[src/rtl/robo_pkg.sv]
// Shared types and helpers for the robot arena model.
// Heading/state encodings and neighbour-cell arithmetic.
package robo_pkg;

    typedef enum logic [1:0] {
        DIR_N = 2'd0,
        DIR_E = 2'd1,
        DIR_S = 2'd2,
        DIR_W = 2'd3
    } dir_t;

    typedef enum logic [1:0] {
        ST_IDLE   = 2'd0,
        ST_MOVE   = 2'd1,
        ST_TURN   = 2'd2,
        ST_REMOVE = 2'd3
    } state_t;

    typedef struct packed {
        logic       oob;
        logic [3:0] x;
        logic [3:0] y;
    } nbr_t;

    // Edge test happens before the add/sub; on oob the pose is returned
    // unchanged so any derived index still lands inside the grid.
    function automatic nbr_t neighbour(
        input logic [3:0] x,
        input logic [3:0] y,
        input dir_t       d,
        input logic [4:0] w,
        input logic [4:0] h
    );
        nbr_t n;
        n = '{oob: 1'b0, x: x, y: y};
        case (d)
            DIR_N: if (y == 4'd0) n.oob = 1'b1;
                   else n.y = y - 4'd1;
            DIR_E: if ({1'b0, x} == w - 5'd1) n.oob = 1'b1;
                   else n.x = x + 4'd1;
            DIR_S: if ({1'b0, y} == h - 5'd1) n.oob = 1'b1;
                   else n.y = y + 4'd1;
            DIR_W: if (x == 4'd0) n.oob = 1'b1;
                   else n.x = x - 4'd1;
            default: n.oob = 1'b1;
        endcase
        return n;
    endfunction

endpackage

[src/rtl/robo_cell_lookup.sv]
// Neighbour-cell lookup: wall/obstacle/mark bits of the cell one step
// from (x,y) in a given direction; outside cells read as wall.
module robo_cell_lookup
    import robo_pkg::*;
#(
    parameter int GRID_W = 8,
    parameter int GRID_H = 8
) (
    input  logic [3:0]               x_i,
    input  logic [3:0]               y_i,
    input  dir_t                     dir_i,
    input  logic [GRID_W*GRID_H-1:0] wall_i,
    input  logic [GRID_W*GRID_H-1:0] mark_i,
    input  logic [GRID_W*GRID_H-1:0] obst_i,
    output logic                     wall_o,
    output logic                     obst_o,
    output logic                     mark_o,
    output logic                     oob_o,
    output logic [7:0]               idx_o
);

    localparam int N = GRID_W * GRID_H;

    nbr_t         n;
    logic [N-1:0] wall_sh;
    logic [N-1:0] mark_sh;
    logic [N-1:0] obst_sh;

    always_comb begin
        n = neighbour(x_i, y_i, dir_i, 5'(GRID_W), 5'(GRID_H));
    end

    assign idx_o   = 8'(int'(n.y) * GRID_W + int'(n.x));
    assign wall_sh = wall_i >> idx_o;
    assign mark_sh = mark_i >> idx_o;
    assign obst_sh = obst_i >> idx_o;

    assign oob_o  = n.oob;
    assign wall_o = n.oob | wall_sh[0];
    assign obst_o = ~n.oob & obst_sh[0];
    assign mark_o = ~n.oob & mark_sh[0];

endmodule

[src/rtl/robo_arena.sv]
// Robot arena: grid world with walls, marks and removable obstacles,
// executing forward/turn/remove commands and producing registered sensors.
module robo_arena
    import robo_pkg::*;
#(
    parameter int                         GRID_W        = 8,
    parameter int                         GRID_H        = 8,
    parameter logic [GRID_W*GRID_H-1:0]   WALL_MAP      = '0,
    parameter logic [GRID_W*GRID_H-1:0]   MARK_MAP      = '0,
    parameter logic [GRID_W*GRID_H-1:0]   OBST_MAP      = '0,
    parameter int                         X0            = 0,
    parameter int                         Y0            = 0,
    parameter int                         DIR0          = 0,
    parameter int                         MOVE_CYCLES   = 4,
    parameter int                         TURN_CYCLES   = 2,
    parameter int                         REMOVE_CYCLES = 6
) (
    input  logic                        clock,
    input  logic                        reset,
    input  logic                        forward,
    input  logic                        turn,
    input  logic                        remove,
    output logic                        head,
    output logic                        left,
    output logic                        under,
    output logic                        barrier,
    output logic [$clog2(GRID_W)-1:0]   pos_x,
    output logic [$clog2(GRID_H)-1:0]   pos_y,
    output logic [1:0]                  heading,
    output logic                        busy,
    output logic                        collision,
    output logic                        illegal_cmd,
    output logic [7:0]                  obst_left
);

    localparam int N  = GRID_W * GRID_H;
    localparam int XW = $clog2(GRID_W);
    localparam int YW = $clog2(GRID_H);

    // Sensor values for the reset pose, so they are valid during reset.
    localparam nbr_t R_A = neighbour(4'(X0), 4'(Y0), dir_t'(2'(DIR0)),
                                     5'(GRID_W), 5'(GRID_H));
    localparam nbr_t R_L = neighbour(4'(X0), 4'(Y0), dir_t'(2'(DIR0 + 3)),
                                     5'(GRID_W), 5'(GRID_H));
    localparam int R_AI = int'(R_A.y) * GRID_W + int'(R_A.x);
    localparam int R_LI = int'(R_L.y) * GRID_W + int'(R_L.x);
    localparam logic [N-1:0] R_WA = WALL_MAP >> R_AI;
    localparam logic [N-1:0] R_OA = OBST_MAP >> R_AI;
    localparam logic [N-1:0] R_WL = WALL_MAP >> R_LI;
    localparam logic [N-1:0] R_MC = MARK_MAP >> (Y0 * GRID_W + X0);
    localparam logic [7:0]   R_NOB = 8'($countones(OBST_MAP));

    state_t        state_q, state_d;
    logic [7:0]    cnt_q, cnt_d;
    logic [XW-1:0] x_q, x_d;
    logic [YW-1:0] y_q, y_d;
    dir_t          hd_q, hd_d;
    logic [N-1:0]  obst_q, obst_d;
    logic [7:0]    nob_q, nob_d;
    logic          blk_q, blk_d;
    logic          busy_q, busy_d;
    logic          coll_q, coll_d;
    logic          ill_q, ill_d;
    logic          head_q, head_d;
    logic          left_q, left_d;
    logic          under_q, under_d;
    logic          bar_q, bar_d;

    logic [1:0]    ncmd;
    logic          one_cmd;
    logic          multi_cmd;
    logic [3:0]    x4, y4;
    dir_t          l_dir;
    logic [7:0]    cur_idx;
    logic [N-1:0]  mark_sh;

    logic          a_wall, a_obst, a_mark, a_oob;
    logic [7:0]    a_idx;
    logic          l_wall, l_obst, l_mark, l_oob;
    logic [7:0]    l_idx;
    logic          unused_ok;

    assign ncmd      = 2'(forward) + 2'(turn) + 2'(remove);
    assign one_cmd   = (ncmd == 2'd1);
    assign multi_cmd = (ncmd >= 2'd2);
    assign x4        = 4'(x_q);
    assign y4        = 4'(y_q);
    assign l_dir     = dir_t'(hd_q - 2'd1);
    assign cur_idx   = 8'(int'(y_q) * GRID_W + int'(x_q));
    assign mark_sh   = MARK_MAP >> cur_idx;

    robo_cell_lookup #(.GRID_W(GRID_W), .GRID_H(GRID_H)) u_ahead (
        .x_i    (x4),
        .y_i    (y4),
        .dir_i  (hd_q),
        .wall_i (WALL_MAP),
        .mark_i (MARK_MAP),
        .obst_i (obst_q),
        .wall_o (a_wall),
        .obst_o (a_obst),
        .mark_o (a_mark),
        .oob_o  (a_oob),
        .idx_o  (a_idx)
    );

    robo_cell_lookup #(.GRID_W(GRID_W), .GRID_H(GRID_H)) u_left (
        .x_i    (x4),
        .y_i    (y4),
        .dir_i  (l_dir),
        .wall_i (WALL_MAP),
        .mark_i (MARK_MAP),
        .obst_i (obst_q),
        .wall_o (l_wall),
        .obst_o (l_obst),
        .mark_o (l_mark),
        .oob_o  (l_oob),
        .idx_o  (l_idx)
    );

    assign unused_ok = ^{a_mark, a_oob, l_obst, l_mark, l_oob, l_idx};

    always_ff @(posedge clock or posedge reset) begin
        if (reset) begin
            state_q <= ST_IDLE;
            cnt_q   <= '0;
        end else begin
            state_q <= state_d;
            cnt_q   <= cnt_d;
        end
    end

    always_comb begin
        state_d = state_q;
        cnt_d   = cnt_q;
        case (state_q)
            ST_IDLE: begin
                if (one_cmd) begin
                    unique case (1'b1)
                        forward: begin
                            state_d = ST_MOVE;
                            cnt_d   = 8'(MOVE_CYCLES - 1);
                        end
                        turn: begin
                            state_d = ST_TURN;
                            cnt_d   = 8'(TURN_CYCLES - 1);
                        end
                        remove: begin
                            state_d = ST_REMOVE;
                            cnt_d   = 8'(REMOVE_CYCLES - 1);
                        end
                        default: ;
                    endcase
                end
            end
            default: begin
                if (cnt_q == 8'd0) state_d = ST_IDLE;
                else cnt_d = cnt_q - 8'd1;
            end
        endcase
    end

    always_comb begin
        x_d     = x_q;
        y_d     = y_q;
        hd_d    = hd_q;
        obst_d  = obst_q;
        nob_d   = nob_q;
        blk_d   = blk_q;
        busy_d  = (state_d != ST_IDLE);
        coll_d  = 1'b0;
        ill_d   = 1'b0;
        head_d  = head_q;
        left_d  = left_q;
        under_d = under_q;
        bar_d   = bar_q;
        case (state_q)
            ST_IDLE: begin
                head_d  = a_wall;
                left_d  = l_wall;
                under_d = mark_sh[0];
                bar_d   = a_obst;
                ill_d   = multi_cmd;
                if (one_cmd && forward) begin
                    blk_d  = a_wall | a_obst;
                    coll_d = a_wall | a_obst;
                end
            end
            ST_MOVE: begin
                if (cnt_q == 8'd0 && !blk_q) begin
                    case (hd_q)
                        DIR_N:   y_d = y_q - YW'(1);
                        DIR_E:   x_d = x_q + XW'(1);
                        DIR_S:   y_d = y_q + YW'(1);
                        DIR_W:   x_d = x_q - XW'(1);
                        default: ;
                    endcase
                end
            end
            ST_TURN: begin
                if (cnt_q == 8'd0) hd_d = dir_t'(hd_q + 2'd1);
            end
            ST_REMOVE: begin
                if (cnt_q == 8'd0 && a_obst) begin
                    obst_d = obst_q & ~(N'(1) << a_idx);
                    nob_d  = nob_q - 8'd1;
                end
            end
            default: ;
        endcase
    end

    always_ff @(posedge clock or posedge reset) begin
        if (reset) begin
            x_q     <= XW'(X0);
            y_q     <= YW'(Y0);
            hd_q    <= dir_t'(2'(DIR0));
            obst_q  <= OBST_MAP;
            nob_q   <= R_NOB;
            blk_q   <= 1'b0;
            busy_q  <= 1'b0;
            coll_q  <= 1'b0;
            ill_q   <= 1'b0;
            head_q  <= R_A.oob | R_WA[0];
            left_q  <= R_L.oob | R_WL[0];
            under_q <= R_MC[0];
            bar_q   <= ~R_A.oob & R_OA[0];
        end else begin
            x_q     <= x_d;
            y_q     <= y_d;
            hd_q    <= hd_d;
            obst_q  <= obst_d;
            nob_q   <= nob_d;
            blk_q   <= blk_d;
            busy_q  <= busy_d;
            coll_q  <= coll_d;
            ill_q   <= ill_d;
            head_q  <= head_d;
            left_q  <= left_d;
            under_q <= under_d;
            bar_q   <= bar_d;
        end
    end

    assign head        = head_q;
    assign left        = left_q;
    assign under       = under_q;
    assign barrier     = bar_q;
    assign pos_x       = x_q;
    assign pos_y       = y_q;
    assign heading     = hd_q;
    assign busy        = busy_q;
    assign collision   = coll_q;
    assign illegal_cmd = ill_q;
    assign obst_left   = nob_q;

endmodule

[config.mk]
export PLATFORM = ihp-sg13g2
export DESIGN_NAME = robo_arena
export DESIGN_NICKNAME = d
export VERILOG_FILES = /design/src/rtl/robo_pkg.sv /design/src/rtl/robo_cell_lookup.sv /design/src/rtl/robo_arena.sv
export SDC_FILE = /design/constraint.sdc
export NUM_CORES = 1
export LEC_CHECK = 0
export BUFFER_PORTS_ARGS = -buffer_cell sg13g2_buf_2
export CAP_MARGIN = 25
export CORE_AREA = 24 24 179 336
export DETAILED_ROUTE_END_ITERATION = 8
export DIE_AREA = 0 0 203 360
export GPL_ROUTABILITY_DRIVEN = 0
export PLACE_DENSITY = 0.42
export SLEW_MARGIN = 20
export SYNTH_ARGS = -nofsm -noshare
export SYNTH_HDL_FRONTEND = slang
export SYNTH_SLANG_ARGS = --single-unit
[constraint.sdc]
create_clock -name clock -period 1.9 [get_ports clock]
set_input_delay 0.19 -clock clock [delete_from_list [all_inputs] [get_ports clock]]
set_output_delay 0.19 -clock clock [all_outputs]
set_load 0.02 [all_outputs]
[ihp-sg13g2_excerpts/config.mk]
# From ihp-sg13g2/config.mk (excerpt)
# The design's config.mk overrides what is set with ?=.
export DONT_USE_CELLS += \
sg13g2_lgcp_1 \
sg13g2_sighold \
sg13g2_slgcp_1 \
sg13g2_dfrbp_2
export IO_PLACER_V ?= Metal2
export IO_PLACER_H ?= Metal3
export CORE_MARGIN ?= 17.5
export PLACE_DENSITY ?= 0.65
export MIN_ROUTING_LAYER    ?= Metal2
export MAX_ROUTING_LAYER    ?= Metal5
[ihp-sg13g2_excerpts/tech.lef]
# From ihp-sg13g2/lef/sg13g2_tech.lef (excerpt)
LAYER Metal2
  TYPE ROUTING ;
  DIRECTION VERTICAL ;
  PITCH 0.48 ;
  WIDTH 0.20 ;
END Metal2
LAYER Metal3
  TYPE ROUTING ;
  DIRECTION HORIZONTAL ;
  PITCH 0.42 ;
  WIDTH 0.20 ;
END Metal3
LAYER Metal4
  TYPE ROUTING ;
  DIRECTION VERTICAL ;
  PITCH 0.48 ;
  WIDTH 0.20 ;
END Metal4
LAYER Metal5
  TYPE ROUTING ;
  DIRECTION HORIZONTAL ;
  PITCH 0.42 ;
  WIDTH 0.20 ;
END Metal5
# From ihp-sg13g2/lef/sg13g2_stdcell.lef (excerpt)
SITE CoreSite
  CLASS CORE ;
  SIZE 0.48 BY 3.78 ;
END CoreSite
[ihp-sg13g2_excerpts/setRC.tcl]
# From ihp-sg13g2/setRC.tcl (excerpt)
# kohm/um and pF/um, for estimates until the routed wires are extracted.
set_layer_rc -layer Metal2 -resistance 2.53519E-03 -capacitance 1.69121E-04
set_layer_rc -layer Metal3 -resistance 1.54329E-03 -capacitance 1.82832E-04
set_layer_rc -layer Metal4 -resistance 6.31424E-04 -capacitance 1.66454E-04
set_layer_rc -layer Metal5 -resistance 6.84051E-04 -capacitance 8.57431E-05
set_wire_rc -signal -resistance 2.07259E-03 -capacitance 1.73072E-04
set_wire_rc -clock -resistance 2.48603E-03 -capacitance 1.44812E-04
[ihp-sg13g2_excerpts/cells.lib]
/* An excerpt, not the whole library; the values are those that the flow read. Cells: for some kinds
   of gate, the type with the most total area after synthesis of run 1. Some cells of the worst
   setup path after synthesis of run 1 are included. Delay tables are given for some arcs of that
   path. Where several tables fit an arc's edges, the slowest sets its delay; tables that set no
   delay on this path are left out. The other tables are samples, cut to their first index points.
   Everything else is left out. */
/* ihp-sg13g2/lib/sg13g2_stdcell_typ_1p20V_25C.lib */
library (sg13g2_stdcell_typ_1p20V_25C) {
  delay_model : table_lookup;
  capacitive_load_unit (1,pf);
  leakage_power_unit : "1pW";
  time_unit : "1ns";
  voltage_unit : "1V";
  nom_temperature : 25;
  nom_voltage : 1.2;
  operating_conditions (sg13g2_stdcell_typ_1p20V_25C) {
    process : 1;
    temperature : 25;
    voltage : 1.2;
  }
  power_lut_template (POWER_7x7ds1) {
    variable_1 : input_transition_time;
    variable_2 : total_output_net_capacitance;
  }
  lu_table_template (TIMING_DELAY_7x7ds1) {
    variable_1 : input_net_transition;
    variable_2 : total_output_net_capacitance;
  }
  power_lut_template (passive_POWER_7x1ds1) {
    variable_1 : input_transition_time;
  }
  cell (sg13g2_a21oi_2) {
    area : 14.5152;
    cell_leakage_power : 228.946;
    pin (Y) {
      direction : "output";
      function : "!((A1*A2)+B1)";
      internal_power () {
        related_pin : "B1";
        rise_power (POWER_7x7ds1) {
          index_1 ("0.0186, 0.0966");
          index_2 ("0.001, 0.0468, 0.078");
          values ( \
            "0.00431505, 0.00530775, 0.00522684", \
            "0.00430171, 0.00487837, 0.00482695" \
          );
        }
      }
    }
    pin (A1) {
      direction : "input";
      capacitance : 0.00581304;
    }
    pin (A2) {
      direction : "input";
      capacitance : 0.00608028;
    }
    pin (B1) {
      direction : "input";
      capacitance : 0.00564011;
    }
  }
  cell (sg13g2_buf_4) {
    area : 14.5152;
    pin (X) {
      direction : "output";
      function : "A";
      timing () {
        related_pin : "A";
        timing_sense : positive_unate;
        timing_type : combinational;
        cell_fall (TIMING_DELAY_7x7ds1) {
          index_1 ("0.0186, 0.0966, 0.174, 0.3294, 0.6408, 1.263, 2.5074");
          index_2 ("0.001, 0.0936, 0.156, 0.2592, 0.432, 0.72, 1.2");
          values ( \
            "0.0624446, 0.126646, 0.162059, 0.219971, 0.3164, 0.47678, 0.744084", \
            "0.0998451, 0.165055, 0.200625, 0.258456, 0.354944, 0.515315, 0.782426", \
            "0.124525, 0.191821, 0.227359, 0.285247, 0.381483, 0.541902, 0.809068", \
            "0.159644, 0.231784, 0.267445, 0.325087, 0.421314, 0.581694, 0.848629", \
            "0.206049, 0.287523, 0.324136, 0.381138, 0.476863, 0.636349, 0.903047", \
            "0.260422, 0.356317, 0.393672, 0.451581, 0.546171, 0.704788, 0.970741", \
            "0.316414, 0.433542, 0.476436, 0.536923, 0.632485, 0.792146, 1.05667" \
          );
        }
      }
    }
    pin (A) {
      direction : "input";
      capacitance : 0.00370215;
    }
  }
  cell (sg13g2_dfrbpq_1) {
    area : 48.9888;
    cell_leakage_power : 510.516;
    pin (Q) {
      direction : "output";
      function : "IQ";
    }
    pin (CLK) {
      direction : "input";
      capacitance : 0.00276968;
      internal_power () {
        rise_power (passive_POWER_7x1ds1) {
          index_1 ("0.0186, 0.0966");
          values ( \
            "0.0110468, 0.0106605" \
          );
        }
      }
    }
    pin (D) {
      direction : "input";
      capacitance : 0.00141962;
    }
    pin (RESET_B) {
      direction : "input";
      capacitance : 0.00508666;
    }
    ff (IQ,IQN) {
      clear : "RESET_B'";
      clocked_on : "CLK";
      next_state : "D";
    }
  }
  cell (sg13g2_nor2_1) {
    area : 7.2576;
    cell_leakage_power : 82.9235;
    pin (Y) {
      direction : "output";
      function : "!(A+B)";
    }
    pin (A) {
      direction : "input";
      capacitance : 0.00304068;
    }
    pin (B) {
      direction : "input";
      capacitance : 0.00291906;
    }
  }
  cell (sg13g2_o21ai_1) {
    area : 9.072;
    cell_leakage_power : 126.64;
    pin (Y) {
      direction : "output";
      function : "!((A1+A2)*B1)";
    }
    pin (A1) {
      direction : "input";
      capacitance : 0.00337155;
    }
    pin (A2) {
      direction : "input";
      capacitance : 0.0033406;
    }
    pin (B1) {
      direction : "input";
      capacitance : 0.00320963;
    }
  }
  cell (sg13g2_xnor2_1) {
    area : 14.5152;
    pin (Y) {
      direction : "output";
      function : "!(A^B)";
      timing () {
        related_pin : "B";
        timing_sense : positive_unate;
        timing_type : combinational;
        when : "A";
        cell_rise (TIMING_DELAY_7x7ds1) {
          index_1 ("0.0186, 0.0966, 0.174, 0.3294, 0.6408, 1.263, 2.5074");
          index_2 ("0.001, 0.0234, 0.039, 0.0648, 0.108, 0.18, 0.3");
          values ( \
            "0.0680719, 0.134896, 0.177704, 0.248856, 0.36832, 0.567506, 0.899342", \
            "0.100331, 0.168662, 0.211868, 0.283028, 0.402285, 0.601294, 0.933372", \
            "0.121679, 0.190904, 0.234317, 0.305513, 0.424818, 0.623668, 0.955764", \
            "0.151833, 0.223555, 0.266759, 0.337825, 0.457747, 0.656362, 0.988317", \
            "0.193827, 0.272249, 0.315637, 0.386263, 0.505466, 0.704191, 1.03646", \
            "0.248798, 0.339586, 0.384086, 0.45566, 0.573466, 0.77121, 1.1025", \
            "0.320612, 0.432492, 0.480335, 0.552726, 0.672576, 0.87284, 1.20327" \
          );
        }
      }
      timing () {
        related_pin : "B";
        timing_sense : non_unate;
        timing_type : combinational;
        cell_rise (TIMING_DELAY_7x7ds1) {
          index_1 ("0.0186, 0.0966, 0.174, 0.3294, 0.6408, 1.263, 2.5074");
          index_2 ("0.001, 0.0234, 0.039, 0.0648, 0.108, 0.18, 0.3");
          values ( \
            "0.04714, 0.18021, 0.270233, 0.418857, 0.667403, 1.08137, 1.77114", \
            "0.0754391, 0.216223, 0.306536, 0.455278, 0.70431, 1.11826, 1.80917", \
            "0.0931871, 0.250497, 0.341779, 0.490536, 0.739384, 1.15429, 1.84316", \
            "0.117208, 0.310498, 0.410206, 0.56315, 0.812356, 1.22616, 1.91621", \
            "0.149833, 0.402467, 0.524303, 0.697577, 0.959387, 1.37655, 2.06584", \
            "0.191337, 0.52849, 0.685582, 0.903255, 1.20989, 1.66133, 2.36013", \
            "0.243792, 0.692733, 0.905899, 1.19166, 1.58563, 2.13011, 2.91259" \
          );
        }
      }
    }
    pin (A) {
      direction : "input";
      capacitance : 0.00562179;
    }
    pin (B) {
      direction : "input";
      capacitance : 0.00508831;
    }
  }
}
* After elaboration in Yosys (flattened, before gate mapping)
Cells that the tools add are included.
Word-level totals: flip-flop bits (word level) 98, input port bits 5, output and inout bits 23, logic and storage cells 106
Operators by class: add/subtract/negate cells 17, $lt $le $gt $ge 1, eq/ne operators 15, shift-type cells 5, muxes and demuxes 27, bitwise logic cells 7, reduce and logical (&&, ||, !) cells 19
Operators by type and width (number):
- AND 64 bit | 1
- inverter 64 bit | 1
- left shift 1 x 8 -> 64 bit (first input constant) | 1
- >> shifter 64 x 8 -> 1 bit | 1
- case mux 4 bit (2 select lines) | 4
- two-way mux 8 bit | 3
- case mux 8 bit (3 select lines) | 1
- adder 7 x 4 -> 8 bit | 2
- two-way mux 4 bit | 4
- >> shifter 1 x 8 -> 1 bit (first input constant) | 2
- subtractor 8 x 1 -> 8 bit (second input constant) | 2
- equality test 2 bit (second input constant) | 6
- case mux 3 bit (2 select lines) | 2
- AND reduction 3 bit | 3
- adder 3 x 1 -> 4 bit (second input constant) | 2
- equality test 2 x 1 -> 1 bit (second input constant) | 4
- logical NOT 4 bit | 2
- logical NOT 8 bit | 1
- case mux 1 bit (4 select lines) | 2
- subtractor 3 x 1 -> 4 bit (second input constant) | 2
- adder 6 x 3 -> 7 bit | 1
- two-way mux 1 bit | 7
- >> shifter 1 x 7 -> 1 bit (first input constant) | 1
- adder 3 x 1 -> 3 bit (second input constant) | 2
- 20 further kinds | 34

* Logic depth before layout (Yosys ltp)
Gate-level depths: netlist of run 1.
word-level depth 9, gate-level depth with buffers 16, depth with buffers taken out 9

* Cells and area by module
A second synthesis of run 1 with hierarchy kept.
Unflattened totals: cell total of the unflattened synthesis 1019, area, all modules 16285.5 µm²
By module, submodules not included:
- robo_arena | instances 1, cells an instance 395, area each 7437.2 µm², seq. area each 4751.9 µm²
- robo_cell_lookup (u_left) | instances 1, cells an instance 321, area each 4434.0 µm², seq. area each 0.0 µm²
- robo_cell_lookup (u_ahead) | instances 1, cells an instance 303, area each 4414.3 µm², seq. area each 0.0 µm²

* Worst setup path before layout of run 1
Ideal clock, no wire load.
path kind register to register, from reg x_q[1], in the netlist pos_x[1], to reg nob_q[0], in the netlist obst_left[0], library setup time 0.130 ns, arrival 1.575 ns, required time 1.770 ns, setup slack 0.195 ns, cell stages (with the launch flop) 13, path buffers 3, period minus slack after synthesis 1.705 ns, cells stage by stage dfrbpq_1 -> buf_16 -> xnor2_1 -> buf_8 -> a21oi_1 -> a21oi_1 -> nor3_1 -> a221oi_1 -> a21o_1 -> nand4_1 -> buf_4 -> a221oi_1 -> xnor2_1
Between the ends: word-level cells in the longest chain between the ends 8, elaborated cells between the ends (all ways) 16, classes of those cells add/sub: 3; eq/ne: 1; shift: 1; mux: 6; bitwise: 2; reduce/logical: 3
Ends and longest elaborated chain:
- start, declared | line robo_arena.sv:55 | logic [XW-1:0] x_q, x_d;
- start signal, assigned | line robo_arena.sv:214 | x_q <= XW'(X0);
- subtractor 3 x 1 -> 4 bit, or another cell as far along | line robo_pkg.sv:44 | else n.x = x - 4'd1;
- two-way mux 4 bit, on equally long branches | line robo_pkg.sv:43, robo_pkg.sv:39
- case mux 4 bit (2 select lines) | line robo_pkg.sv:36 | case (d)
- adder 7 x 4 -> 8 bit | line robo_cell_lookup.sv:33 | assign idx_o = 8'(int'(n.y) * GRID_W + int'(n.x));
- >> shifter 64 x 8 -> 1 bit | line robo_cell_lookup.sv:36 | assign obst_sh = obst_i >> idx_o;
- AND 1 bit (*) | line robo_cell_lookup.sv:40 | assign obst_o = ~n.oob & obst_sh[0];
- logical AND 1 bit (*) | line robo_arena.sv:203 | if (cnt_q == 8'd0 && a_obst) begin
- AND reduction 2 bit (no source line) (*)
- end signal, assigned | line robo_arena.sv:232 | nob_q <= nob_d;
- end, declared | line robo_arena.sv:59 | logic [7:0] nob_q, nob_d;
Every way passes the cells marked *; elsewhere a longest branch is shown, timed or not. A chain may end at the register's enable or synchronous reset.

* Worst setup path in the final report of run 1
from reg x_q[0], in the netlist pos_x[0], to reg obst_q[28]
Between the ends: word-level cells in the longest chain between the ends 8, elaborated cells between the ends (all ways) 19, classes of those cells add/sub: 3; eq/ne: 1; shift: 2; mux: 6; bitwise: 4; reduce/logical: 3
Ends and longest elaborated chain:
- subtractor 3 x 1 -> 4 bit, or another cell as far along | line robo_pkg.sv:44
- two-way mux 4 bit, on equally long branches | line robo_pkg.sv:43, robo_pkg.sv:39
- case mux 4 bit (2 select lines) | line robo_pkg.sv:36
- adder 7 x 4 -> 8 bit | line robo_cell_lookup.sv:33
- >> shifter 64 x 8 -> 1 bit | line robo_cell_lookup.sv:36
- AND 1 bit | line robo_cell_lookup.sv:40
- logical AND 1 bit | line robo_arena.sv:203
- AND reduction 2 bit (no source line)
- end signal, assigned | line robo_arena.sv:231 | obst_q <= obst_d;
- end, declared | line robo_arena.sv:58 | logic [N-1:0] obst_q, obst_d;
Parallel ways exist; a longest one is shown, timed or not.

* Use of the excerpt's cells after synthesis of run 1
Instances and area:
- dfrbpq_1 | number 97, area 4751.9 µm²
- a21oi_2 | number 52, area 754.8 µm²
- nor2_1 | number 73, area 529.8 µm²
- o21ai_1 | number 51, area 462.7 µm²
- xnor2_1 | number 10, area 145.2 µm²
- buf_4 | number 8, area 116.1 µm²
- other types (31) | number 510, area 5073.9 µm²
- all cells | number 801, area 11834.3 µm²

* Cell delays on the worst setup path before layout of run 1
Ideal clock, no wire load.
Launch: path kind register to register, clock arrival at the launching flip-flop 0.0000 ns
Arc by arc:
- dfrbpq_1 | arc CLK->Q, transitions rise->rise, input slew 0.0000 ns, fanout 5, load 0.0446 pF, arc delay 0.2713 ns
- buf_16 | arc A->X, transitions rise->rise, input slew 0.1879 ns, fanout 10, load 0.0409 pF, arc delay 0.1295 ns
- xnor2_1 | arc B->Y, transitions rise->rise, input slew 0.0321 ns, fanout 5, load 0.0210 pF, arc delay 0.1718 ns
- buf_8 | arc A->X, transitions rise->rise, input slew 0.2005 ns, fanout 10, load 0.0302 pF, arc delay 0.1364 ns
- a21oi_1 | arc A1->Y, transitions rise->fall, input slew 0.0367 ns, fanout 1, load 0.0028 pF, arc delay 0.0541 ns
- a21oi_1 | arc B1->Y, transitions fall->rise, input slew 0.0405 ns, fanout 1, load 0.0030 pF, arc delay 0.0638 ns
- nor3_1 | arc A->Y, transitions rise->fall, input slew 0.0553 ns, fanout 1, load 0.0029 pF, arc delay 0.0475 ns
- a221oi_1 | arc B1->Y, transitions fall->rise, input slew 0.0345 ns, fanout 1, load 0.0027 pF, arc delay 0.1161 ns
- a21o_1 | arc B1->X, transitions rise->rise, input slew 0.1061 ns, fanout 1, load 0.0031 pF, arc delay 0.0960 ns
- nand4_1 | arc B->Y, transitions rise->fall, input slew 0.0298 ns, fanout 1, load 0.0036 pF, arc delay 0.0953 ns
- buf_4 | arc A->X, transitions fall->fall, input slew 0.0841 ns, fanout 10, load 0.0324 pF, arc delay 0.1159 ns
- a221oi_1 | arc A2->Y, transitions fall->rise, input slew 0.0410 ns, fanout 1, load 0.0051 pF, arc delay 0.1640 ns
- xnor2_1 | arc B->Y, transitions rise->rise, input slew 0.1390 ns, fanout 1, load 0.0014 pF, arc delay 0.1133 ns
At the end point: arrival 1.5750 ns, required time 1.7702 ns, setup slack 0.1953 ns

==> impl_metrics.tcl, run 1 <==
set metrics [dict create \
    outcome "complete, but fails checks" \
    violations "max-fanout violations, negative setup slack" \
    yosys.area.top_type "dfrbpq_1" \
    synthDistinctLibCells 37 \
    min_from "forward" \
    r2r_end "obst_q[28]" \
    dr.pass1.iters 4 \
    grt_pass1_wl_um 50300 \
    hp-class "in -> reg" \
    port_buffers 26 \
    reg2reg_from "pos_x[0]" \
    clock_skew_ps 21.2 \
    dp_slack_ps -235 \
    die_h_um 360 \
    yosysSeqAreaShare_pct 40.2 \
    reg2reg_depth 14 \
    maxCapViolCount 0 \
    die-area_um2 73100 \
    drive_gt1_share_pct 23.3 \
    synth_nets 806 \
    peakVddDrop_mv 6.70 \
    crit_type "reg -> reg" \
    grt_pass1_vias 6466 \
    wl_per_cell_um 33.8 \
    fin_nets 1010 \
    yosysTopAreaCellShare_pct 40.2 \
    start_util_pct 25.0 \
    hold_end "illegal_cmd" \
    vias 6593 \
    die_x_um 203 \
    grt_max_degree 17 \
    syn_inst 801 \
    viasPerCell 6.48 \
    numCtsBuffers 17 \
    setup_ws_ps -110 \
    max-clock-path-buffers 2 \
    ys_warn_count 1 \
    syn_avg_cell_area_um2 14.8 \
    post-dp-hpwl_um 28200 \
    overflow 0 \
    ys_ff_latch 97 \
    drv_slew 0 \
    min_path_cells 3 \
    synthToLayoutAreaGrowth_pct 24.3 \
    finalCritPeriodShare_pct 106 \
    p_leak_nw 2110 \
    ant_nets 0 \
    rows 81 \
    drcViolationCount 0 \
    drv_fanout 1 \
    slew_headroom_pct 83.9 \
    worstPathRequired_ps 2010 \
    p_per_area_nw_per_um2 638 \
    setup.worst_path.start_class "flip-flop" \
    clkSinkCount 97 \
    grt.total_usage_pct 6.29 \
    hold_ws_ps 195 \
    crit_fanout 8 \
    wirelength_um 34400 \
    cts_tree "built" \
    finalHoldViolations 0 \
    antenna_found_initial 0 \
    worstPathArrival_ps 2120 \
    num_io_pins 28 \
    cts.clk_slew.worst_paths_ps 30 \
    clk_latency_ps 230 \
    setup_violations 74 \
    cts-root-buf "buf_16" \
    taps 0 \
    timing.fmax_mhz 498 \
    rsz0062_at_grt "yes" \
    antenna_cells 0 \
    synth_area_um2 11800 \
    htreeDepth 4 \
    period_needed_ps 2010 \
    hold_buffers 0 \
    tightest_slew_ps 403 \
    endpoint_kind "flip-flop" \
    synthTopCellsByArea "dfrbpq_1 (40%), a21oi_2 (6.4%), a21oi_1 (5.2%)" \
    r2r_setup_slack_ps -110 \
    core_um2 47300 \
    drt_iter0_drc 562 \
]
power by group:
group | internal [mW] | switching (mW)
Clock | 1.31 | 0.673
Combinational | 1.87 | 2.34
Sequential | 3.05 | 0.131
worst max path at each step:
stage | from | end | slack, ps | depth (start not counted)
after floorplan | pos_x[1] | obst_left[0] | 200 | 12
after global placement | pos_x[1] | obst_left[0] | -250 | 11
after detailed placement | pos_x[0] | obst_q[37] | -240 | 13
after CTS | pos_x[1] | obst_left[0] | -110 | 12
after global routing | pos_x[1] | obst_left[0] | -230 | 12
final | pos_x[0] | obst_q[28] | -110 | 14
logic make-up (layout without fill, tap and decap cells):
logic type	count (synthesis)	in the layout	synth area share, %
flip-flops	97	97	40.2
XOR/XNOR	22	22	2.70
multiplexers	12	12	2.01
other	1	1	0.0613
AO/OA/AOI/OAI	230	230	21.7
AND/OR/NAND/NOR	286	286	21.1
buffers and inverters	153	370	12.3
per-stage QoR:
step | util [%] | setup TNS, ps | power [mW] | cells | area [um2]
floorplan | - | 0 | 5.46 | 801 | 11800
finish | 31.1 | -4230 | 9.38 | 1018 | 14700
CTS | 30.2 | -3720 | 9.10 | 1010 | 14300
global placement | 27.9 | -12150 | 6.98 | 970 | 13200
detailed placement | 27.9 | -14970 | 6.96 | 970 | 13200
global route | 31.1 | -13560 | 9.87 | 1018 | 14700
final cells by class:
class | instances | area, um2
Sequential cell | 97 | 4760
Timing Repair Buffer | 255 | 2890
Tie cell | 1 | 7.26
Multi-Input combinational cell | 550 | 5740
Fill cell | 3245 | 32600
Inverter | 83 | 459
Clock inverter | 15 | 81.6
Clock buffer | 17 | 771
layout by cell type, fill, tap and decap left out, drive strengths merged, types with 12 or more instances in the layout:
cell type,netlist,layout
inv,83,98
buf,70,272
nand2,60,60
nand2b,17,17
xor2,12,12
and2,13,13
a21oi,120,120
a221oi,18,18
dfrbpq,97,97
nand4,13,13
nor3,47,47
a22oi,26,26
a21o,15,15
nand3,24,24
o21ai,51,51
nor2b,18,18
nor2,74,74
state kept, by name, summed over array words and instances, names as in the netlist:
signal,cells
blk_q,1
obst_q,64
heading,2
left,1
pos_y,3
busy,1
illegal_cmd,1
collision,1
obst_left,8
barrier,1
head,1
pos_x,3
cnt_q,8
state_q,2
synthesized netlist by cell type:
| master | n |
|---|---|
| tielo | 1 |
| xnor2_1 | 10 |
| a21o_1 | 15 |
| nand3_1 | 24 |
| nand2b_2 | 1 |
| a21oi_2 | 52 |
| or2_1 | 8 |
| a221oi_1 | 18 |
| nor3_2 | 1 |
| a21oi_1 | 68 |
| o21ai_1 | 51 |
| nor2_1 | 73 |
| nand4_1 | 13 |
| buf_8 | 8 |
| a22oi_1 | 26 |
| nor2b_2 | 3 |
| nand2_1 | 55 |
| and3_1 | 2 |
| nor2b_1 | 15 |
| mux4_1 | 1 |
| buf_2 | 18 |
| nor2_2 | 1 |
| buf_1 | 29 |
| nand2b_1 | 16 |
| dfrbpq_1 | 97 |
| mux2_1 | 11 |
| buf_16 | 7 |
| inv_2 | 3 |
| nor3_1 | 46 |
| xor2_1 | 12 |
| nor4_1 | 2 |
| nor4_2 | 4 |
| nand3b_1 | 4 |
| inv_1 | 80 |
| buf_4 | 8 |
| nand2_2 | 5 |
| and2_1 | 13 |
worst max-delay path: stages (launching register included):
cell and delay [ps]:
dfrbpq_2 200, buf_8 90, buf_8 80, or2_1 120, a221oi_1 230, o21ai_1 110
nor4_2 210, a221oi_1 200, nand4_1 80, buf_4 110, nand2_2 110, buf_8 110
buf_8 90, buf_8 90, a21oi_1 60
layer usage:
metal   wire [um]  up-vias  track usage, %
Metal1          -     3226               -
Metal2      20500     3117            18.7
Metal3      11500      248            7.23
Metal4       2430        2           0.527
Metal5          1        -               0
timing repair:
| action | in CTS | in global routing |
|---|---|---|
| pin swaps | 21 | 20 |
| gates resized for setup | 28 | 28 |
| setup endpoints to repair | 75 | 75 |
| setup buffers | 11 | 9 |
Power figures use the tool's default switching activity.
==> run 2: changes to the inputs <==
--- a/config.mk
+++ b/config.mk
@@ -7,12 +7,13 @@
 export LEC_CHECK = 0
 export BUFFER_PORTS_ARGS = -buffer_cell sg13g2_buf_2
 export CAP_MARGIN = 25
-export CORE_AREA = 24 24 179 336
+export CORE_AREA = 24 24 206 389
 export DETAILED_ROUTE_END_ITERATION = 8
-export DIE_AREA = 0 0 203 360
+export DIE_AREA = 0 0 230 413
 export GPL_ROUTABILITY_DRIVEN = 0
-export PLACE_DENSITY = 0.42
+export PLACE_DENSITY = 0.41
 export SLEW_MARGIN = 20
 export SYNTH_ARGS = -nofsm -noshare
 export SYNTH_HDL_FRONTEND = slang
+export SYNTH_HIERARCHICAL = 1
 export SYNTH_SLANG_ARGS = --single-unit
==> run 2 against run 1 <==
  * The flow still finishes with violations (max-fanout violations, negative setup slack)
  * Combinational power rose by 88%
  * Worst setup slack got worse by 540 ps
  * Synthesized cell count rose by 2.1%
  * Sequential power grew 3%
  * Maximum frequency down 21%
==> impl_metrics.tcl, run 2 <==
set metrics [dict create \
    outcome "complete, but fails checks" \
    violations "max-fanout violations, negative setup slack" \
    dr.pass1.iters 4 \
    cts_tree "built" \
    final_common_cell "buf_1" \
    syn_inst 818 \
    layoutNonFillerInstCount 1158 \
    p_seq_share_pct 24.9 \
    overflow 0 \
    die_h_um 413 \
    timing.fmax_mhz 392 \
    endpoint_kind "flip-flop" \
    largest_reg_flops 64 \
    grt_pass1_wl_um 48200 \
    viasPerCell 5.75 \
    synth_area_um2 13200 \
    fin_nets 1150 \
    grt_max_degree 17 \
    combPwrFrac_pct 60.0 \
    switching_share_pct 36.1 \
    dp_slack_ps -687 \
    taps 0 \
    tightest_slew_ps 427 \
    metal2_usage_pct 13.8 \
    die-area_um2 95000 \
    crit_fanout 8 \
    clkSinkCount 97 \
    finalHoldViolations 0 \
    port_buffers 26 \
    rsz0062_at_grt "yes" \
    ant_nets 0 \
    vias 6658 \
    synthToLayoutAreaGrowth_pct 29.4 \
    p_leak_nw 3090 \
    grt.total_usage_pct 4.53 \
    drcViolationCount 0 \
    drv_fanout 1 \
    cts-root-buf "buf_16" \
    worstPathRequired_ps 2010 \
    drive_gt1_share_pct 22.5 \
    clk_latency_ps 230 \
    setup.worst_path.start_class "flip-flop" \
    post-dp-hpwl_um 25900 \
    p_int_mw 8.44 \
    finalSetupTns_ps -39210 \
    clockPowerShare_pct 15.1 \
    antenna_cells 0 \
    period_needed_ps 2550 \
    max-clock-path-buffers 2 \
    core_um2 65300 \
    switchingPower_mw 4.76 \
    use_metal4_pct 0 \
    drt_iter0_drc 335 \
    hp-class "in -> reg" \
    finalCritPeriodShare_pct 134 \
    rows 95 \
    worstPathArrival_ps 2660 \
    layout_common_cells "buf_1 (144), tielo (133), inv_1 (109), dfrbpq_1 (90), buf_2 (71)" \
    htreeDepth 4 \
    maxCapViolCount 0 \
    numCtsBuffers 17 \
    setup_violations 77 \
    peakVddDrop_mv 11.0 \
    wirelength_um 32000 \
    placedCellCount 1096 \
    use_metal3_pct 5.16 \
    cts.clk_slew.worst_paths_ps 30 \
    post-route-util_pct 26.2 \
    grt.busiest_layer "Metal2" \
    crit_type "reg -> reg" \
    grt_pass1_vias 6609 \
    wl_per_cell_um 27.6 \
    setup_ws_ps -651 \
    drv_slew 0 \
    start_util_pct 20.2 \
    p_per_area_nw_per_um2 772 \
    syn_avg_cell_area_um2 16.1 \
    ys_warn_count 5 \
    die_x_um 230 \
    top_register "obst_q" \
    clock_skew_ps 12.7 \
    num_io_pins 28 \
    slew_headroom_pct 83.0 \
    antenna_found_initial 0 \
]
-- run 2: final cells by class --
cell class	instances	area (um2)
Clock buffer	17	771
Tie cell	133	965
Clock inverter	15	81.6
Timing Repair Buffer	259	2760
Sequential cell	97	4760
Inverter	108	662
Fill cell	4574	48200
Multi-Input combinational cell	529	7090
-- run 2: timing repair --
item / 4_1_cts / 5_1_grt
pin swaps: 49 / 28
endpoints found under the setup margin: 77 / 77
hold buffers: 0 / 0
setup buffers: 18 / 17
resized for setup: 97 / 34
-- run 2: final timing paths --
check	from	to	slack [ps]	depth (start not counted)
max	pos_y[2]	obst_q[49]	-650	19
min	turn	illegal_cmd	210	3
max reg2reg	pos_y[2]	obst_q[49]	-650	19
min reg2reg	obst_q[16]	obst_q[16]	270	2
max in group asynchronous	reset	pos_y[0]	1100	4
min in group asynchronous	reset	busy	230	2
-- run 2: critical path, stage by stage, from the launching register on --
cell and delay (ps):
dfrbpq_2 190, or3_1 140, a221oi_1 200, mux2_2 240, nand2_2 80, buf_8 120
nor4_2 40, nor4_2 140, nand2_1 70, o21ai_1 50, a221oi_1 120, o21ai_1 150
buf_1 110, and2_2 110, buf_1 80, nand4_1 150, nor2_2 180, buf_8 140
buf_1 80, a21oi_2 50
-- run 2: power groups by stage --
| stage | logic [mW] | registers [mW] | clock network [mW] |
|---|---|---|---|
| after floorplan | 5.61 | 3.35 | 0 |
| after global placement | 7.08 | 3.31 | 0 |
| after detailed placement | 7.10 | 3.31 | 0 |
| after CTS | 7.67 | 3.30 | 2.04 |
| after global routing | 8.62 | 3.33 | 2.11 |
| final | 7.92 | 3.29 | 1.99 |
-- run 2: metrics by stage --
| step | hold WS [ps] | instance area (um2) | power [mW] |
|---|---|---|---|
| 3_5_place_dp | 257 | 15200 | 10.4 |
| 4_1_cts | 193 | 16800 | 13.0 |
| 5_1_grt | 191 | 17100 | 14.1 |
| 6_report | 205 | 17100 | 13.2 |
| 2_1_floorplan | 245 | 14400 | 8.97 |
| 3_3_place_gp | 256 | 15200 | 10.4 |
-- run 2: routing by layer --
layer	wire length [um]	part of all wire [%]
Metal4	998	3.1
Metal5	0	0
Metal2	20900	65
Metal3	10100	32
==> run 3: changes to the inputs <==
--- a/config.mk
+++ b/config.mk
@@ -11,7 +11,7 @@
 export DETAILED_ROUTE_END_ITERATION = 8
 export DIE_AREA = 0 0 230 413
 export GPL_ROUTABILITY_DRIVEN = 0
-export PLACE_DENSITY = 0.41
+export RECOVER_POWER = 50
 export SLEW_MARGIN = 20
 export SYNTH_ARGS = -nofsm -noshare
 export SYNTH_HDL_FRONTEND = slang
==> run 3 against run 2 <==
  * The flow still finishes with violations (max-fanout violations, negative setup slack)
  * Wire length down 13%
  * First-iteration DRC count up 46%
  * Total power down 4.0%
  * Worst setup slack better by 83 ps
  * Non-clock buffer count down 14
  * Sequential share of layout area up 0.51 points
  * Worst hold slack better by 30 ps
  * Register-to-register slack better by 80 ps
  * Clock power about the same
  * Clock skew down 6.0 ps
  * Core utilization down 0.49 points
  * Final cell count down 1.2%
  * Largest power group unchanged
==> impl_metrics.tcl, run 3 (synthesized netlist as in run 2, its figures left out) <==
set metrics [dict create \
    outcome "complete, but fails checks" \
    violations "max-fanout violations, negative setup slack" \
    die-area_um2 95000 \
    slew_headroom_pct 81.0 \
    clkSinkCount 97 \
    crit_fanout 8 \
    worstPathRequired_ps 1990 \
    period_needed_ps 2470 \
    clockPowerShare_pct 15.4 \
    layout_common_cells "buf_1 (146), tielo (133), inv_1 (112), dfrbpq_1 (92), buf_2 (65)" \
    timing.fmax_mhz 405 \
    largest_reg_flops 64 \
    p_int_mw 8.18 \
    switchingPower_mw 4.49 \
    max-clock-path-buffers 2 \
    grt.total_usage_pct 3.82 \
    reg2reg_from "pos_y[2]" \
    p_per_area_nw_per_um2 755 \
    p_seq_share_pct 25.9 \
    cts.clk_slew.worst_paths_ps 30 \
    total_power_mw 12.7 \
    cts_tree "built" \
    drcViolationCount 0 \
    finalHoldViolations 0 \
    synthToLayoutAreaGrowth_pct 27.0 \
    htreeDepth 4 \
    hold_buffers 0 \
    final_common_cell "buf_1" \
    antenna_cells 0 \
    post-dp-hpwl_um 22200 \
    startpoint "pos_y[2]" \
    dp_slack_ps -580 \
    clock_skew_ps 6.67 \
    fin_nets 1136 \
    vias 6710 \
    taps 0 \
    peakVddDrop_mv 7.91 \
    switching_share_pct 35.4 \
    crit_path_cell_trace "buf_1, and2_1, a221oi_1, mux2_2, nand2_2, buf_4, mux4_1, mux2_1, mux2_1, o21ai_1, o21ai_1, and2_2, nand2_2, nor4_2, buf_2, buf_8, a21oi_1" \
    wirelength_um 27700 \
    setup.worst_path.start_class "flip-flop" \
    tightest_slew_ps 475 \
    dr.pass1.iters 4 \
    worstPathArrival_ps 2560 \
    clk_latency_ps 220 \
    finalSetupTns_ps -39890 \
    ant_nets 0 \
    drv_fanout 1 \
    fillCellCount 4493 \
    port_buffers 26 \
    setup_violations 77 \
    drt_iter0_drc 489 \
    combPwrFrac_pct 58.7 \
    crit_type "reg -> reg" \
    maxCapViolCount 0 \
    cp_top_family "multiplexers" \
    viasPerCell 5.87 \
    die_x_um 230 \
    rows 95 \
    drive_gt1_share_pct 20.8 \
    slowest_stage "mux2_2" \
    drv_slew 0 \
    p_leak_nw 3120 \
    grt_pass1_vias 6283 \
    setup_ws_ps -568 \
    overflow 0 \
    numCtsBuffers 17 \
    antenna_found_initial 0 \
    start_util_pct 20.2 \
    grt_pass1_wl_um 42500 \
    rsz0062_at_grt "yes" \
    wl_per_cell_um 24.2 \
    core_um2 65300 \
    grt_max_degree 17 \
    crit_buf_inv 4 \
    cts-root-buf "buf_16" \
    finalCritPeriodShare_pct 130 \
    top_register "obst_q" \
    slowest_delay_ps 240 \
    num_io_pins 28 \
    die_h_um 413 \
    endpoint_kind "flip-flop" \
    hp-class "in -> reg" \
    min_from "turn" \
]
## run 3: worst paths after layout
kind	end	slack [ps]	depth (start not counted)
max in group asynchronous	obst_q[30]	1010	4
setup / recovery	obst_q[46]	-570	17
min in group asynchronous	obst_q[54]	370	2
hold reg to reg	obst_q[54]	270	2
setup reg to reg	obst_q[46]	-570	17
hold / removal	state_q[0]	230	3
## run 3: layout make-up
cell class,instances,area (um2),area share [%]
Sequential cell,97,4760,28.4
Clock inverter,15,81.6,0.487
Tie cell,133,965,5.75
Timing Repair Buffer,245,2440,14.5
Clock buffer,17,771,4.60
Multi-Input combinational cell,529,7110,42.3
Inverter,108,657,3.91
## run 3: timing repair
item                                    4_1_cts  5_1_grt
setup buffers                                17        9
pin swaps                                    40       17
resized for setup                            57       31
cloned                                        0        0
endpoints found under the setup margin       77       77
## run 3: tightest hold or removal path, delay by kind of cell
family,cells,cell delay [ps]
and+or+nand+nor,1,60
buffers and inverters,1,90
AOI/OAI and AO/OA,1,70
## run 3: power groups by stage
stage	Clock [mW]	Combinational [mW]	Sequential [mW]
3_5_place_dp	0	6.81	3.30
4_1_cts	1.97	7.05	3.28
2_1_floorplan	0	5.61	3.35
6_report	1.96	7.44	3.28
5_1_grt	2.04	8.03	3.32
3_3_place_gp	0	6.74	3.29
## run 3: per-layer routing
metal / wire [um] / track usage [%]
Metal5: 0 / 0
Metal4: 1400 / 0.163
Metal3: 9320 / 4.47
Metal2: 16900 / 11.3
## run 3: metrics by stage
| stage | utilization (%) | hold slack (ps) | area [um2] | cells |
|---|---|---|---|---|
| after floorplan | - | 245 | 14400 | 950 |
| after global placement | 23.3 | 254 | 15200 | 1088 |
| after detailed placement | 23.3 | 257 | 15200 | 1088 |
| after CTS | 25.3 | 210 | 16500 | 1135 |
| after global routing | 25.7 | 224 | 16800 | 1144 |
| final | 25.7 | 235 | 16800 | 1144 |
